$ cat config.mk
export PLATFORM = asap7
export DESIGN_NAME = flac_frame_scheduler
export DESIGN_NICKNAME = d
export VERILOG_FILES = /design/src/rtl/flac_frame_scheduler.sv
export SDC_FILE = /design/constraint.sdc
export NUM_CORES = 1
export LEC_CHECK = 0
export BUFFER_PORTS_ARGS = -buffer_cell BUFx2_ASAP7_75t_R
export CORE_MARGIN = 1
export CORE_UTILIZATION = 50
export CORNER = BC
export DETAILED_ROUTE_END_ITERATION = 6
export GPL_TIMING_DRIVEN = 0
export PLACE_DENSITY = 0.77
export SETUP_SLACK_MARGIN = 15.0
export SLEW_MARGIN = 20
export SYNTH_ARGS = -nofsm -noshare
export SYNTH_HDL_FRONTEND = slang
export SYNTH_SLANG_ARGS = --single-unit
$ cat constraint.sdc
# times in ps, capacitances in fF
create_clock -name iClock -period 270 [get_ports iClock]
set_clock_uncertainty 20 [all_clocks]
set_input_delay 13.5 -clock iClock [delete_from_list [all_inputs] [get_ports iClock]]
set_output_delay 13.5 -clock iClock [all_outputs]
set_load 0.5 [all_outputs]
$ cat src/rtl/flac_frame_scheduler.sv
// Front-end scheduler for the fLaC encoder: it sequences the output-RAM clear,
// cuts the sample stream into frames, and limits how many frames are in flight.
module flac_frame_scheduler #(
  parameter int FRAME_LEN    = 4096,
  parameter int CLEAR_CYCLES = 4096,
  parameter int MAX_INFLIGHT = 2,
  parameter int FNUM_W       = 16
) (
  input  logic              iClock,
  input  logic              iReset_n,
  input  logic              iEnable,
  input  logic              iStart,
  input  logic              iStop,
  input  logic [15:0]       iSample,
  input  logic              iSValid,
  output logic              oSReady,
  output logic [15:0]       oSample,
  output logic              oValid,
  output logic              oClear,
  output logic              oFrameStart,
  output logic [FNUM_W-1:0] oFrameNumber,
  input  logic              iFrameDone,
  output logic [2:0]        oInFlight,
  output logic              oBusy,
  output logic              oError
);

  localparam int CW = (FRAME_LEN > 1) ? $clog2(FRAME_LEN) : 1;
  localparam int KW = (CLEAR_CYCLES > 1) ? $clog2(CLEAR_CYCLES + 1) : 1;

  localparam logic [CW-1:0] LAST_SAMP = CW'(FRAME_LEN - 1);
  localparam logic [KW-1:0] LAST_CLR  = KW'(CLEAR_CYCLES - 1);
  localparam logic [2:0]    MAX_IF    = 3'(MAX_INFLIGHT);

  localparam logic [1:0] ST_IDLE   = 2'd0;
  localparam logic [1:0] ST_CLEAR  = 2'd1;
  localparam logic [1:0] ST_STREAM = 2'd2;
  localparam logic [1:0] ST_DRAIN  = 2'd3;

  logic [1:0]        state;
  logic [KW-1:0]     clr_cnt;
  logic [CW-1:0]     samp_cnt;
  logic [FNUM_W-1:0] fnum_cnt;
  logic [FNUM_W-1:0] fnum_out;
  logic [2:0]        inflight;
  logic              err_r;
  logic              clear_r;
  logic              start_pend;
  logic              stop_pend;
  logic              valid_r;
  logic              fstart_r;
  logic [15:0]       sample_r;

  logic sready;
  logic xfer;
  logic frame_open;
  logic first_xfer;
  logic last_xfer;
  logic stop_req;
  logic done_ok;

  assign frame_open = (samp_cnt != '0);
  assign stop_req   = stop_pend | iStop;

  // A pending stop between frames closes the door so no new frame is opened.
  always_comb begin
    sready = 1'b0;
    if (iEnable && (state == ST_STREAM))
      sready = frame_open || ((inflight < MAX_IF) && !stop_pend);
  end

  assign xfer       = iEnable & iSValid & sready;
  assign first_xfer = xfer & ~frame_open;
  assign last_xfer  = xfer & (samp_cnt == LAST_SAMP);
  assign done_ok    = iFrameDone & (inflight != '0);

  always_ff @(posedge iClock or negedge iReset_n) begin
    if (!iReset_n) begin
      state      <= ST_IDLE;
      clr_cnt    <= '0;
      samp_cnt   <= '0;
      fnum_cnt   <= '0;
      fnum_out   <= '0;
      inflight   <= '0;
      err_r      <= 1'b0;
      clear_r    <= 1'b0;
      start_pend <= 1'b0;
      stop_pend  <= 1'b0;
      valid_r    <= 1'b0;
      fstart_r   <= 1'b0;
      sample_r   <= '0;
    end else begin
      // Frame-done pulses are counted regardless of iEnable.
      case ({first_xfer, done_ok})
        2'b10:   inflight <= inflight + 3'd1;
        2'b01:   inflight <= inflight - 3'd1;
        default: inflight <= inflight;
      endcase
      if (iFrameDone && (inflight == '0))
        err_r <= 1'b1;

      valid_r  <= xfer;
      fstart_r <= first_xfer;
      if (xfer)
        sample_r <= iSample;
      if (first_xfer)
        fnum_out <= fnum_cnt;

      // Pulses are latched even while disabled; transitions below consume them.
      if (iStart && (state == ST_IDLE))
        start_pend <= 1'b1;
      if (iStop && ((state == ST_CLEAR) || (state == ST_STREAM)))
        stop_pend <= 1'b1;

      if (iEnable) begin
        case (state)
          ST_IDLE: begin
            if (iStart || start_pend) begin
              state      <= ST_CLEAR;
              clr_cnt    <= '0;
              clear_r    <= 1'b1;
              start_pend <= 1'b0;
              stop_pend  <= 1'b0;
            end
          end
          ST_CLEAR: begin
            if (clr_cnt == LAST_CLR) begin
              state   <= ST_STREAM;
              clear_r <= 1'b0;
            end else begin
              clr_cnt <= clr_cnt + 1'b1;
            end
          end
          ST_STREAM: begin
            if (xfer) begin
              if (last_xfer) begin
                samp_cnt <= '0;
                fnum_cnt <= fnum_cnt + 1'b1;
                if (stop_req) begin
                  state     <= ST_DRAIN;
                  stop_pend <= 1'b0;
                end
              end else begin
                samp_cnt <= samp_cnt + 1'b1;
              end
            end else if (!frame_open && stop_req) begin
              state     <= ST_DRAIN;
              stop_pend <= 1'b0;
            end
          end
          default: begin
            if (inflight == '0)
              state <= ST_IDLE;
          end
        endcase
      end
    end
  end

  assign oSReady      = sready;
  assign oSample      = sample_r;
  assign oValid       = valid_r & iEnable;
  assign oFrameStart  = fstart_r & iEnable;
  assign oClear       = clear_r;
  assign oFrameNumber = fnum_out;
  assign oInFlight    = inflight;
  assign oBusy        = (state != ST_IDLE);
  assign oError       = err_r;

endmodule
==> metrics.log, run 1 <==
[metrics] post-DR vias/cell: 6.15
[metrics] Final setup violation count: 8
[metrics] Max Fanout on Critical Path: 7
[metrics] Final Hold Violating Endpoints: 0
[metrics] mean cell area of the mapped netlist: 0.154 um2
[metrics] max-slew violation count: 0
[metrics] number of H-tree branching levels: 3
[metrics] diode insertion count for antenna repair: 0
[metrics] origin of the critical flop-to-flop path: samp_cnt[1]$_DFFE_PN0P_
[metrics] insertion delay of the later-clocked pin in the worst-skew pair: 48 ps
[metrics] routed wire length: 1200 um
[metrics] Placement Cell Area: 70.2 um2
[metrics] hpwl dp: 781 um
[metrics] CTS tree: built
[metrics] sort of element at the end of the critical path: register
[metrics] warning count from the yosys run: 1
[metrics] RSZ-0062 raised after global routing: true
[metrics] DRC viols: 0
[metrics] Power Total: 1.74 mW
[metrics] routed len/inst: 1.62 um
[metrics] Slew @ Worst Pin: 63.2 ps
[metrics] leakage power summed over all cells: 43.8 nW
[metrics] drt first pass iters: 4
[metrics] minimum setup slack after placement: -28.1 ps
[metrics] r2r setup slk: -9 ps
[metrics] pin count of the biggest net entering global routing: 36
[metrics] amount of wire on M3 after detailed routing: 613 um
[metrics] area of the die: 165 um2
[metrics] I/O Pins: 64
[metrics] clock period minus worst slack: 279 ps
[metrics] worst-case clock buffer depth: 2
[metrics] Die Width: 12.9 um
[metrics] core box area: 114 um2
[metrics] number of instances in the synthesized netlist: 384
[metrics] total routing resource utilization after global routing: 8.91%
[metrics] max-capacitance violation count: 0
[metrics] power density over the cells: 21300 mW/mm2
[metrics] run status: finished, violations left
[metrics] IR drop worst, VDD: 10.4 mV
[metrics] Seq cells post-synth: 84
[metrics] CP Launch Point: samp_cnt[1]$_DFFE_PN0P_
[metrics] cts bufs inserted: 9
[metrics] post-route setup slack: -8.58 ps
[metrics] aggregate global routing overflow: 0
[metrics] worst hold-check path type: in -> reg
[metrics] sequential area share after synthesis: 54.0%
[metrics] number of cells traversed by the worst register-to-register path: 8
[metrics] WP data required: 285 ps
[metrics] class of the most critical setup path: reg -> reg
[metrics] Clock Sink Count: 84
[metrics] Buffers on Ports: 63
[metrics] timing endpoint of the critical path: fnum_cnt[12]$_DFFE_PN0P_
[metrics] number of placement rows: 39
[metrics] Final #Nets: 681
[metrics] initial standard-cell utilization of the core: 51.9%
[metrics] CTS root buf: BUFx4_ASAP7_75t_R
[metrics] endpoint arrival time on the critical path: 293 ps
[metrics] vias in the first global route: 4290
[metrics] headroom to the max-slew limit: 80.3%
[metrics] CP startpoint kind: register
[metrics] via count: 4559
[metrics] Vert. Die Dim: 12.9 um
[metrics] end-of-flow core utilization: 71.8%
[metrics] Crit Reg-Reg Endpoint: fnum_cnt[12]$_DFFE_PN0P_
[metrics] maximum frequency from static timing analysis: 3590 MHz
[metrics] wire length of the first global-routing pass: 1920 um
[metrics] count of filler cells inserted in the layout: 523
[metrics] post-route cell area: 81.7 um2
[metrics] ratio of final minimum period to clock period: 103%
[metrics] placer's final routability congestion estimate: 0.544
[metrics] sum of routed wire segments on M2: 425 um
[metrics] Worst-path clk slew: 19 ps
[metrics] Initial DRC Count: 95
[metrics] ANT nets after route: 0
[metrics] area overhead of the layout relative to synthesis: 38.5%
[metrics] violations in the final reports: negative setup slack
[metrics] fraction of layout instances using a drive strength above 1: 42.5%
[metrics] library cells used by synthesis: 28
[metrics] sum of M4 wire segment lengths after detailed routing: 114 um
[metrics] area of the mapped netlist: 59.0 um2
[critical path, cell delays in order, from the launching register on]
cell                     delay, ps
DFFASRHQNx1_ASAP7_75t_R         48
OR4x1_ASAP7_75t_R               32
OR5x1_ASAP7_75t_R               34
OR4x1_ASAP7_75t_R               24
BUFx3_ASAP7_75t_R               15
OR3x1_ASAP7_75t_R               21
BUFx3_ASAP7_75t_R               17
OR5x1_ASAP7_75t_R               28
XOR2x2_ASAP7_75t_R              25
[synth_stat cells, drive strengths merged]
cell type	n	area, um2
DFFASRHQN	84	31.8
INV	61	2.67
AO21	33	2.89
NOR2	28	2.45
NAND2	27	2.36
OA21	20	2.04
XOR2	19	3.05
OR3	18	1.57
BUF	14	1.08
AND3	12	1.05
OR4	12	1.22
XNOR2	10	1.60
AND4	6	0.612
OAI21	6	0.700
OR2	6	0.525
OR5	6	0.700
AOI21	5	0.583
AND2	4	0.350
AO32	3	0.350
OA211	3	0.350
AND5	1	0.117
AO221	1	0.146
NAND3	1	0.160
OA22	1	0.146
OA31	1	0.219
OAI22	1	0.146
TIEHI	1	0.0437
[routing by layer]
| layer | global-route usage (%) | up-vias | share of wire, % |
|---|---|---|---|
| M4 | 2.34 | 62 | 9.5 |
| M5 | 3.34 | 0 | 4.0 |
| M6 | 0 | 0 | 0 |
| M7 | 0 | - | 0 |
| M3 | 18.6 | 303 | 51 |
| M1 | - | 1719 | - |
| M2 | 19.3 | 2475 | 35 |
[how the worst min path moves through the flow]
stage	start	endpoint	slack [ps]	cells after the start
2_1_floorplan	iReset_n	clr_cnt[0]$_DFFE_PN0P_	-23	0
3_3_place_gp	iSample[3]	oSample[3]$_DFFE_PN0P_	8	2
3_5_place_dp	iReset_n	oFrameNumber[3]$_DFFE_PN0P_	2	1
4_1_cts	iEnable	start_pend$_DFF_PN0_	2	6
5_1_grt	iEnable	state[0]$_DFFE_PN0P_	0.9	5
6_report	iEnable	state[0]$_DFFE_PN0P_	2	5
[flip-flops by register name, summed over array words and instances, names as in the netlist]
signal and flops:
stop_pend 1, samp_cnt 12, fstart_r 1, fnum_cnt 16, state 2, oInFlight 3, valid_r 1, oError 1
oClear 1, clr_cnt 13, oFrameNumber 16, start_pend 1, oSample 16
[logic make-up (layout without fill, tap and decap cells)]
kind of cell | Yosys count | after routing | share of synthesized area [%]
compound gates | 74 | 74 | 12.8
xor+xnor | 29 | 29 | 7.89
simple gates | 121 | 121 | 18.9
buf+inv | 75 | 271 | 6.35
other cells | 1 | 84 | 0.0742
flops | 84 | 84 | 54.0
[through the flow]
step / setup TNS, ps / hold slack [ps] / std cells
floorplan: -69.0 / -23.4 / 467
global placement: -294 / 8.34 / 608
detailed placement: -316 / 1.69 / 610
CTS: -29.2 / 1.72 / 732
global route: -94.0 / 0.893 / 741
finish: -39.3 / 2.34 / 741
[power breakdown]
group | switching (mW) | internal, mW | total, mW
Clock | 0.161 | 0.160 | 0.321
Combinational | 0.319 | 0.442 | 0.762
Sequential | 0.105 | 0.553 | 0.659
Total | 0.586 | 1.16 | 1.74
[repair_timing]
item | CTS | global route
hold endpoints to repair | 109 | 0
gates resized for setup | 12 | 6
endpoints found under the setup margin | 46 | 31
hold buffers | 83 | 0
pin swaps | 14 | 9
setup buffers | 23 | 9
[area by class of cell]
type                            count  area [um2]  share of cell area (%)
Buffer                             14        1.31                    1.61
Clock buffer                       14        1.71                    2.09
Clock inverter                      2       0.175                   0.214
Inverter                           61        2.76                    3.37
Multi-Input combinational cell    224        23.7                    29.0
Sequential cell                    84        31.8                    39.0
Tap cell                           78        2.27                    2.79
Tie cell                           84        3.67                    4.50
Timing Repair Buffer              180        14.3                    17.5
[cells in the final DEF, fill, tap and decap left out, types with 6 or more instances in the layout]
| master | count |
|---|---|
| OA21x2_ASAP7_75t_R | 20 |
| BUFx2_ASAP7_75t_R | 154 |
| XOR2x2_ASAP7_75t_R | 19 |
| AO21x1_ASAP7_75t_R | 33 |
| BUFx6f_ASAP7_75t_R | 6 |
| BUFx3_ASAP7_75t_R | 34 |
| TIEHIx1_ASAP7_75t_R | 84 |
| AND3x1_ASAP7_75t_R | 12 |
| OR4x1_ASAP7_75t_R | 11 |
| XNOR2x2_ASAP7_75t_R | 10 |
| NAND2x1_ASAP7_75t_R | 27 |
| DFFASRHQNx1_ASAP7_75t_R | 84 |
| NOR2x1_ASAP7_75t_R | 26 |
| BUFx4_ASAP7_75t_R | 9 |
| INVx1_ASAP7_75t_R | 59 |
| OAI21x1_ASAP7_75t_R | 6 |
| OR3x1_ASAP7_75t_R | 16 |
| OR5x1_ASAP7_75t_R | 6 |
No activity file was read; power rests on OpenSTA's default activity.
==> inputs of run 2 (changes only) <==
--- a/config.mk
+++ b/config.mk
@@ -6,7 +6,7 @@
 export NUM_CORES = 1
 export LEC_CHECK = 0
 export BUFFER_PORTS_ARGS = -buffer_cell BUFx2_ASAP7_75t_R
-export CORE_MARGIN = 1
+export CORE_MARGIN = 2
 export CORE_UTILIZATION = 50
 export CORNER = BC
 export DETAILED_ROUTE_END_ITERATION = 6
==> run 2 against run 1 <==
The flow still finishes with violations (negative setup slack). Global-route usage fell by 1.7 points. Sequential share of layout area down 0.097 points. Maximum frequency decreased by 1.9%. Final cell count grew 0.67%. Critical path type unchanged. Die area is 34% higher. Largest cell class unchanged. Utilization grew 0.18 points.
==> metrics.log, run 2 (same netlist as run 1, synthesis figures left out) <==
[metrics] Worst-path clk slew: 21 ps
[metrics] cells traversed along the worst timing path: OR4x1 -> OR5x1 -> OR4x1 -> BUFx3 -> OR3x1 -> BUFx3 -> OR5x1 -> XOR2x2
[metrics] area of the die: 221 um2
[metrics] Placed Cells incl. Taps: 610
[metrics] wire length of the first global-routing pass: 2110 um
[metrics] max-slew violation count: 0
[metrics] maximum frequency from static timing analysis: 3520 MHz
[metrics] Final Instance Count excl. Fillers: 746
[metrics] DRC viols: 0
[metrics] post-route setup slack: -14.0 ps
[metrics] Die Width: 14.9 um
[metrics] worst hold-check path type: in -> async
[metrics] delay of the slowest cell on the worst path: 53 ps
[metrics] Final setup violation count: 11
[metrics] ratio of final minimum period to clock period: 105%
[metrics] sum of M4 wire segment lengths after detailed routing: 152 um
[metrics] area overhead of the layout relative to synthesis: 38.8%
[metrics] run status: finished, violations left
[metrics] WP data required: 285 ps
[metrics] cts bufs inserted: 9
[metrics] endpoint arrival time on the critical path: 299 ps
[metrics] worst-case clock buffer depth: 2
[metrics] drt first pass iters: 4
[metrics] initial standard-cell utilization of the core: 51.9%
[metrics] I/O Pins: 64
[metrics] via count: 4686
[metrics] sum of routed wire segments on M2: 433 um
[metrics] headroom to the max-slew limit: 73.8%
[metrics] post-route cell area: 81.9 um2
[metrics] Placement Cell Area: 70.2 um2
[metrics] core box area: 114 um2
[metrics] largest delay contributor family on the critical path: simple AND/OR/NAND/NOR gates
[metrics] sort of element at the end of the critical path: register
[metrics] class of the most critical setup path: reg -> reg
[metrics] RSZ-0062 raised after global routing: true
[metrics] fraction of layout instances using a drive strength above 1: 42.8%
[metrics] routed len/inst: 1.77 um
[metrics] sum of buffers and inverters on the critical path: 2
[metrics] Buffers on Ports: 63
[metrics] Vert. Die Dim: 14.9 um
[metrics] violations in the final reports: negative setup slack
[metrics] max-capacitance violation count: 0
[metrics] vias in the first global route: 4416
[metrics] multi-input combinational cell area: 23.6 um2
[metrics] origin of the critical flop-to-flop path: samp_cnt[1]$_DFFE_PN0P_
[metrics] ANT nets after route: 0
[metrics] register area: 31.8 um2
[metrics] cell with the largest stage delay on the worst path: DFFASRHQNx1_ASAP7_75t_R
[metrics] Crit Reg-Reg Endpoint: fnum_cnt[12]$_DFFE_PN0P_
[metrics] IR drop worst, VDD: 11.4 mV
[metrics] number of cells traversed by the worst register-to-register path: 8
[metrics] count of filler cells inserted in the layout: 535
[metrics] hpwl dp: 854 um
[metrics] CP startpoint kind: register
[metrics] placer's final routability congestion estimate: 0.574
[metrics] CTS tree: built
[metrics] power density over the cells: 20800 mW/mm2
[metrics] Slew @ Worst Pin: 83.8 ps
[metrics] Clock Sink Count: 84
[metrics] diode insertion count for antenna repair: 0
[metrics] amount of wire on M3 after detailed routing: 678 um
[metrics] CP Launch Point: samp_cnt[1]$_DFFE_PN0P_
[metrics] Final #Nets: 686
[metrics] Final Hold Violating Endpoints: 0
[metrics] CTS root buf: BUFx4_ASAP7_75t_R
[metrics] commonest cells after routing, fill and taps aside: 150 x BUFx2_ASAP7_75t_R, 84 x DFFASRHQNx1_ASAP7_75t_R, 84 x TIEHIx1_ASAP7_75t_R
[metrics] aggregate global routing overflow: 0
[metrics] insertion delay of the later-clocked pin in the worst-skew pair: 48 ps
[metrics] pin count of the biggest net entering global routing: 35
[metrics] leakage power summed over all cells: 44.1 nW
[metrics] most common cell after layout, fill and taps aside: BUFx2_ASAP7_75t_R
[metrics] Initial DRC Count: 186
[metrics] number of placement rows: 39
[metrics] Max Fanout on Critical Path: 7
[metrics] total routing resource utilization after global routing: 7.16%
[metrics] post-DR vias/cell: 6.28
[metrics] r2r setup slk: -14 ps
[metrics] clock period minus worst slack: 284 ps
[metrics] routed wire length: 1320 um
[metrics] number of H-tree branching levels: 3
-- run 2: area by class of cell --
type                    instances  area share [%]
inverters                      61            3.37
multi-input cells             224            28.8
flip-flops and latches         84            38.9
plain buffers                  14            1.64
tie cells                      84            4.49
repair buffers                185            18.0
clock inverters                 5           0.499
clock buffers                  11            1.55
well taps                      78            2.78
-- run 2: routing by layer --
layer  part of all wire (%)  GRT usage (%)
M7                     0.15          0.128
M4                       11           2.65
M5                      4.3           2.61
M6                        0              0
M3                       51           15.0
M2                       33           14.6
-- run 2: repair_timing --
action	CTS	global route
pin swaps	16	9
setup buffers	28	9
endpoints found under the hold margin	75	0
gates resized for setup	11	7
hold buffers	83	0
endpoints found under the setup margin	47	57
-- run 2: how the worst max path moves through the flow --
stage	endpoint	slack [ps]	cells after the start
after floorplan	fnum_cnt[12]$_DFFE_PN0P_	-16	8
after global placement	fnum_cnt[12]$_DFFE_PN0P_	-27	8
after detailed placement	fnum_cnt[12]$_DFFE_PN0P_	-28	8
after CTS	fnum_cnt[12]$_DFFE_PN0P_	-14	8
after global routing	fnum_cnt[12]$_DFFE_PN0P_	-18	8
final	fnum_cnt[12]$_DFFE_PN0P_	-14	8
-- run 2: worst register-to-register path, stage by stage (launching register included) --
cell and delay, ps:
DFFASRHQNx1_ASAP7_75t_R 53, OR4x1_ASAP7_75t_R 31, OR5x1_ASAP7_75t_R 34, OR4x1_ASAP7_75t_R 24
BUFx3_ASAP7_75t_R 15, OR3x1_ASAP7_75t_R 21, BUFx3_ASAP7_75t_R 17, OR5x1_ASAP7_75t_R 30
XOR2x2_ASAP7_75t_R 25
-- run 2: stage by stage --
step | power (mW) | worst slack, ps | hold WS, ps | util, % | TNS, ps
finish | 1.70 | -14.0 | 1.09 | 72.0 | -80.0
global placement | 1.23 | -27.1 | 8.55 | 61.2 | -296
global route | 1.75 | -17.6 | 1.19 | 72.0 | -118
detailed placement | 1.24 | -28.2 | 8.60 | 61.8 | -333
CTS | 1.66 | -13.7 | 0.476 | 71.1 | -72.6
floorplan | 1.10 | -16.1 | -23.4 | - | -69.0
-- run 2: power breakdown --
group          internal (mW)  switching, mW
clock network          0.124          0.169
logic                  0.429          0.315
registers              0.553          0.110
==> inputs of run 3 (changes only) <==
--- a/config.mk
+++ b/config.mk
@@ -11,7 +11,7 @@
 export CORNER = BC
 export DETAILED_ROUTE_END_ITERATION = 6
 export GPL_TIMING_DRIVEN = 0
-export PLACE_DENSITY = 0.77
+export PLACE_DENSITY = 0.74
 export SETUP_SLACK_MARGIN = 15.0
 export SLEW_MARGIN = 20
 export SYNTH_ARGS = -nofsm -noshare
==> constraint.sdc (replaced) <==
# times in ps, capacitances in fF
create_clock -name iClock -period 265 [get_ports iClock]
set_clock_uncertainty 20 [all_clocks]
set_input_delay 13.25 -clock iClock [delete_from_list [all_inputs] [get_ports iClock]]
set_output_delay 13.25 -clock iClock [all_outputs]
set_load 0.5 [all_outputs]
==> run 3 against run 2 <==
The flow still finishes with violations (negative setup slack). Worst hold slack improved by 1.2 ps. Utilization up 0.55 points. Count of clock-buffer cells in the layout increased by 1. Non-clock buffer count is 3 higher. Largest cell class unchanged. Critical endpoint unchanged. Global-route usage rose by 0.094 points.
==> metrics.log, run 3 (same netlist as run 1, synthesis figures left out) <==
[metrics] Worst Hold Depth: 6
[metrics] sort of element at the end of the critical path: register
[metrics] area of the die: 221 um2
[metrics] placer's final routability congestion estimate: 0.542
[metrics] post-DR vias/cell: 6.15
[metrics] leakage power summed over all cells: 45.1 nW
[metrics] Max Fanout on Critical Path: 7
[metrics] violations in the final reports: negative setup slack
[metrics] ANT nets after route: 0
[metrics] total routing resource utilization after global routing: 7.26%
[metrics] drt first pass iters: 4
[metrics] total negative setup slack: -112 ps
[metrics] r2r setup slk: -16 ps
[metrics] max-capacitance violation count: 0
[metrics] clock period minus worst slack: 281 ps
[metrics] Buffers on Ports: 63
[metrics] routed len/inst: 1.77 um
[metrics] insertion delay of the later-clocked pin in the worst-skew pair: 48 ps
[metrics] amount of wire on M3 after detailed routing: 686 um
[metrics] wire length of the first global-routing pass: 2140 um
[metrics] sum of routed wire segments on M2: 437 um
[metrics] Crit Reg-Reg Endpoint: fnum_cnt[12]$_DFFE_PN0P_
[metrics] initial standard-cell utilization of the core: 51.9%
[metrics] Final setup violation count: 13
[metrics] worst-case clock buffer depth: 2
[metrics] endpoint arrival time on the critical path: 296 ps
[metrics] post-route setup slack: -16.3 ps
[metrics] most common cell after layout, fill and taps aside: BUFx2_ASAP7_75t_R
[metrics] ratio of final minimum period to clock period: 106%
[metrics] RSZ-0062 raised after global routing: true
[metrics] CP Launch Point: samp_cnt[3]$_DFFE_PN0P_
[metrics] Worst-path clk slew: 19 ps
[metrics] count of filler cells inserted in the layout: 512
[metrics] run status: finished, violations left
[metrics] IR drop worst, VDD: 11.8 mV
[metrics] class of the most critical setup path: reg -> reg
[metrics] CP startpoint kind: register
[metrics] sum of M4 wire segment lengths after detailed routing: 137 um
[metrics] number of H-tree branching levels: 3
[metrics] Initial DRC Count: 130
[metrics] Die Width: 14.9 um
[metrics] aggregate global routing overflow: 0
[metrics] maximum frequency from static timing analysis: 3560 MHz
[metrics] pin count of the biggest net entering global routing: 35
[metrics] DRC viols: 0
[metrics] Clock Sink Count: 84
[metrics] routed wire length: 1320 um
[metrics] cts bufs inserted: 9
[metrics] WP data required: 280 ps
[metrics] number of placement rows: 39
[metrics] Final Hold Violating Endpoints: 0
[metrics] max-slew violation count: 0
[metrics] fraction of layout instances using a drive strength above 1: 43.0%
[metrics] origin of the critical flop-to-flop path: samp_cnt[3]$_DFFE_PN0P_
[metrics] power density over the cells: 21000 mW/mm2
[metrics] diode insertion count for antenna repair: 0
[metrics] area overhead of the layout relative to synthesis: 39.9%
[metrics] number of cells traversed by the worst register-to-register path: 8
[metrics] Vert. Die Dim: 14.9 um
[metrics] I/O Pins: 64
[metrics] CTS tree: built
[metrics] timing endpoint of the critical path: fnum_cnt[12]$_DFFE_PN0P_
[metrics] core box area: 114 um2
[metrics] commonest cells after routing, fill and taps aside: 152 x BUFx2_ASAP7_75t_R, 84 x DFFASRHQNx1_ASAP7_75t_R, 84 x TIEHIx1_ASAP7_75t_R
[metrics] headroom to the max-slew limit: 74.8%
[metrics] worst hold-check path type: in -> reg
[metrics] vias in the first global route: 4380
[metrics] hpwl dp: 843 um
[metrics] via count: 4597
[metrics] worst hold slack across all endpoints: 2.33 ps
[metrics] CTS root buf: BUFx4_ASAP7_75t_R
[metrics] Final #Nets: 689
[metrics] Power Total: 1.73 mW
[metrics] Slew @ Worst Pin: 80.6 ps
run 3: worst min-delay path by stage:
stage | startpoint | to | slack, ps
6_report | iEnable | start_pend$_DFF_PN0_ | 2
5_1_grt | iEnable | start_pend$_DFF_PN0_ | 3
4_1_cts | iEnable | start_pend$_DFF_PN0_ | 2
3_5_place_dp | iReset_n | stop_pend$_DFF_PN0_ | 7
3_3_place_gp | iSample[11] | oSample[11]$_DFFE_PN0P_ | 8
2_1_floorplan | iReset_n | clr_cnt[0]$_DFFE_PN0P_ | -24
run 3: worst max-delay path: stages (launching register included):
cell,delay (ps)
DFFASRHQNx1_ASAP7_75t_R,49
OR4x1_ASAP7_75t_R,31
OR5x1_ASAP7_75t_R,35
OR4x1_ASAP7_75t_R,24
BUFx3_ASAP7_75t_R,15
OR3x1_ASAP7_75t_R,21
BUFx3_ASAP7_75t_R,17
OR5x1_ASAP7_75t_R,29
XOR2x2_ASAP7_75t_R,25
run 3: final cells by class:
type	count	area [um2]	share of cell area, %
Inverter	61	2.77	3.36
Tie cell	84	3.67	4.45
Timing Repair Buffer	188	15.0	18.2
Tap cell	78	2.27	2.76
Clock inverter	3	0.233	0.283
Clock buffer	12	1.50	1.82
Buffer	14	1.55	1.87
Multi-Input combinational cell	224	23.6	28.6
Sequential cell	84	31.8	38.6
run 3: per-layer routing:
| metal | GRT usage [%] | share of wire [%] | up-vias |
|---|---|---|---|
| M7 | 0 | 0 | - |
| M6 | 0 | 0 | 0 |
| M5 | 2.91 | 4.6 | 0 |
| M4 | 2.20 | 10 | 61 |
| M3 | 15.1 | 52 | 304 |
| M2 | 15.2 | 33 | 2498 |
| M1 | - | - | 1734 |
run 3: timing repair:
| action | CTS | global route |
|---|---|---|
| setup buffers | 32 | 6 |
| setup endpoints to repair | 59 | 36 |
| hold buffers | 85 | 0 |
| endpoints found under the hold margin | 81 | 0 |
| pin swaps | 19 | 10 |
| resized for setup | 11 | 17 |
run 3: metrics by stage:
step / util [%] / cells / area (um2) / setup WS, ps
final: 72.5 / 748 / 82.5 / -16.3
after CTS: 71.6 / 742 / 81.4 / -9.81
after global placement: 61.2 / 608 / 69.6 / -30.7
after floorplan: - / 467 / 62.8 / -21.1
after detailed placement: 61.8 / 610 / 70.3 / -31.9
after global routing: 72.5 / 748 / 82.5 / -18.8
run 3: power breakdown:
group	internal [mW]	switching [mW]
Sequential	0.564	0.108
Combinational	0.430	0.320
Clock	0.147	0.165
Total	1.14	0.592
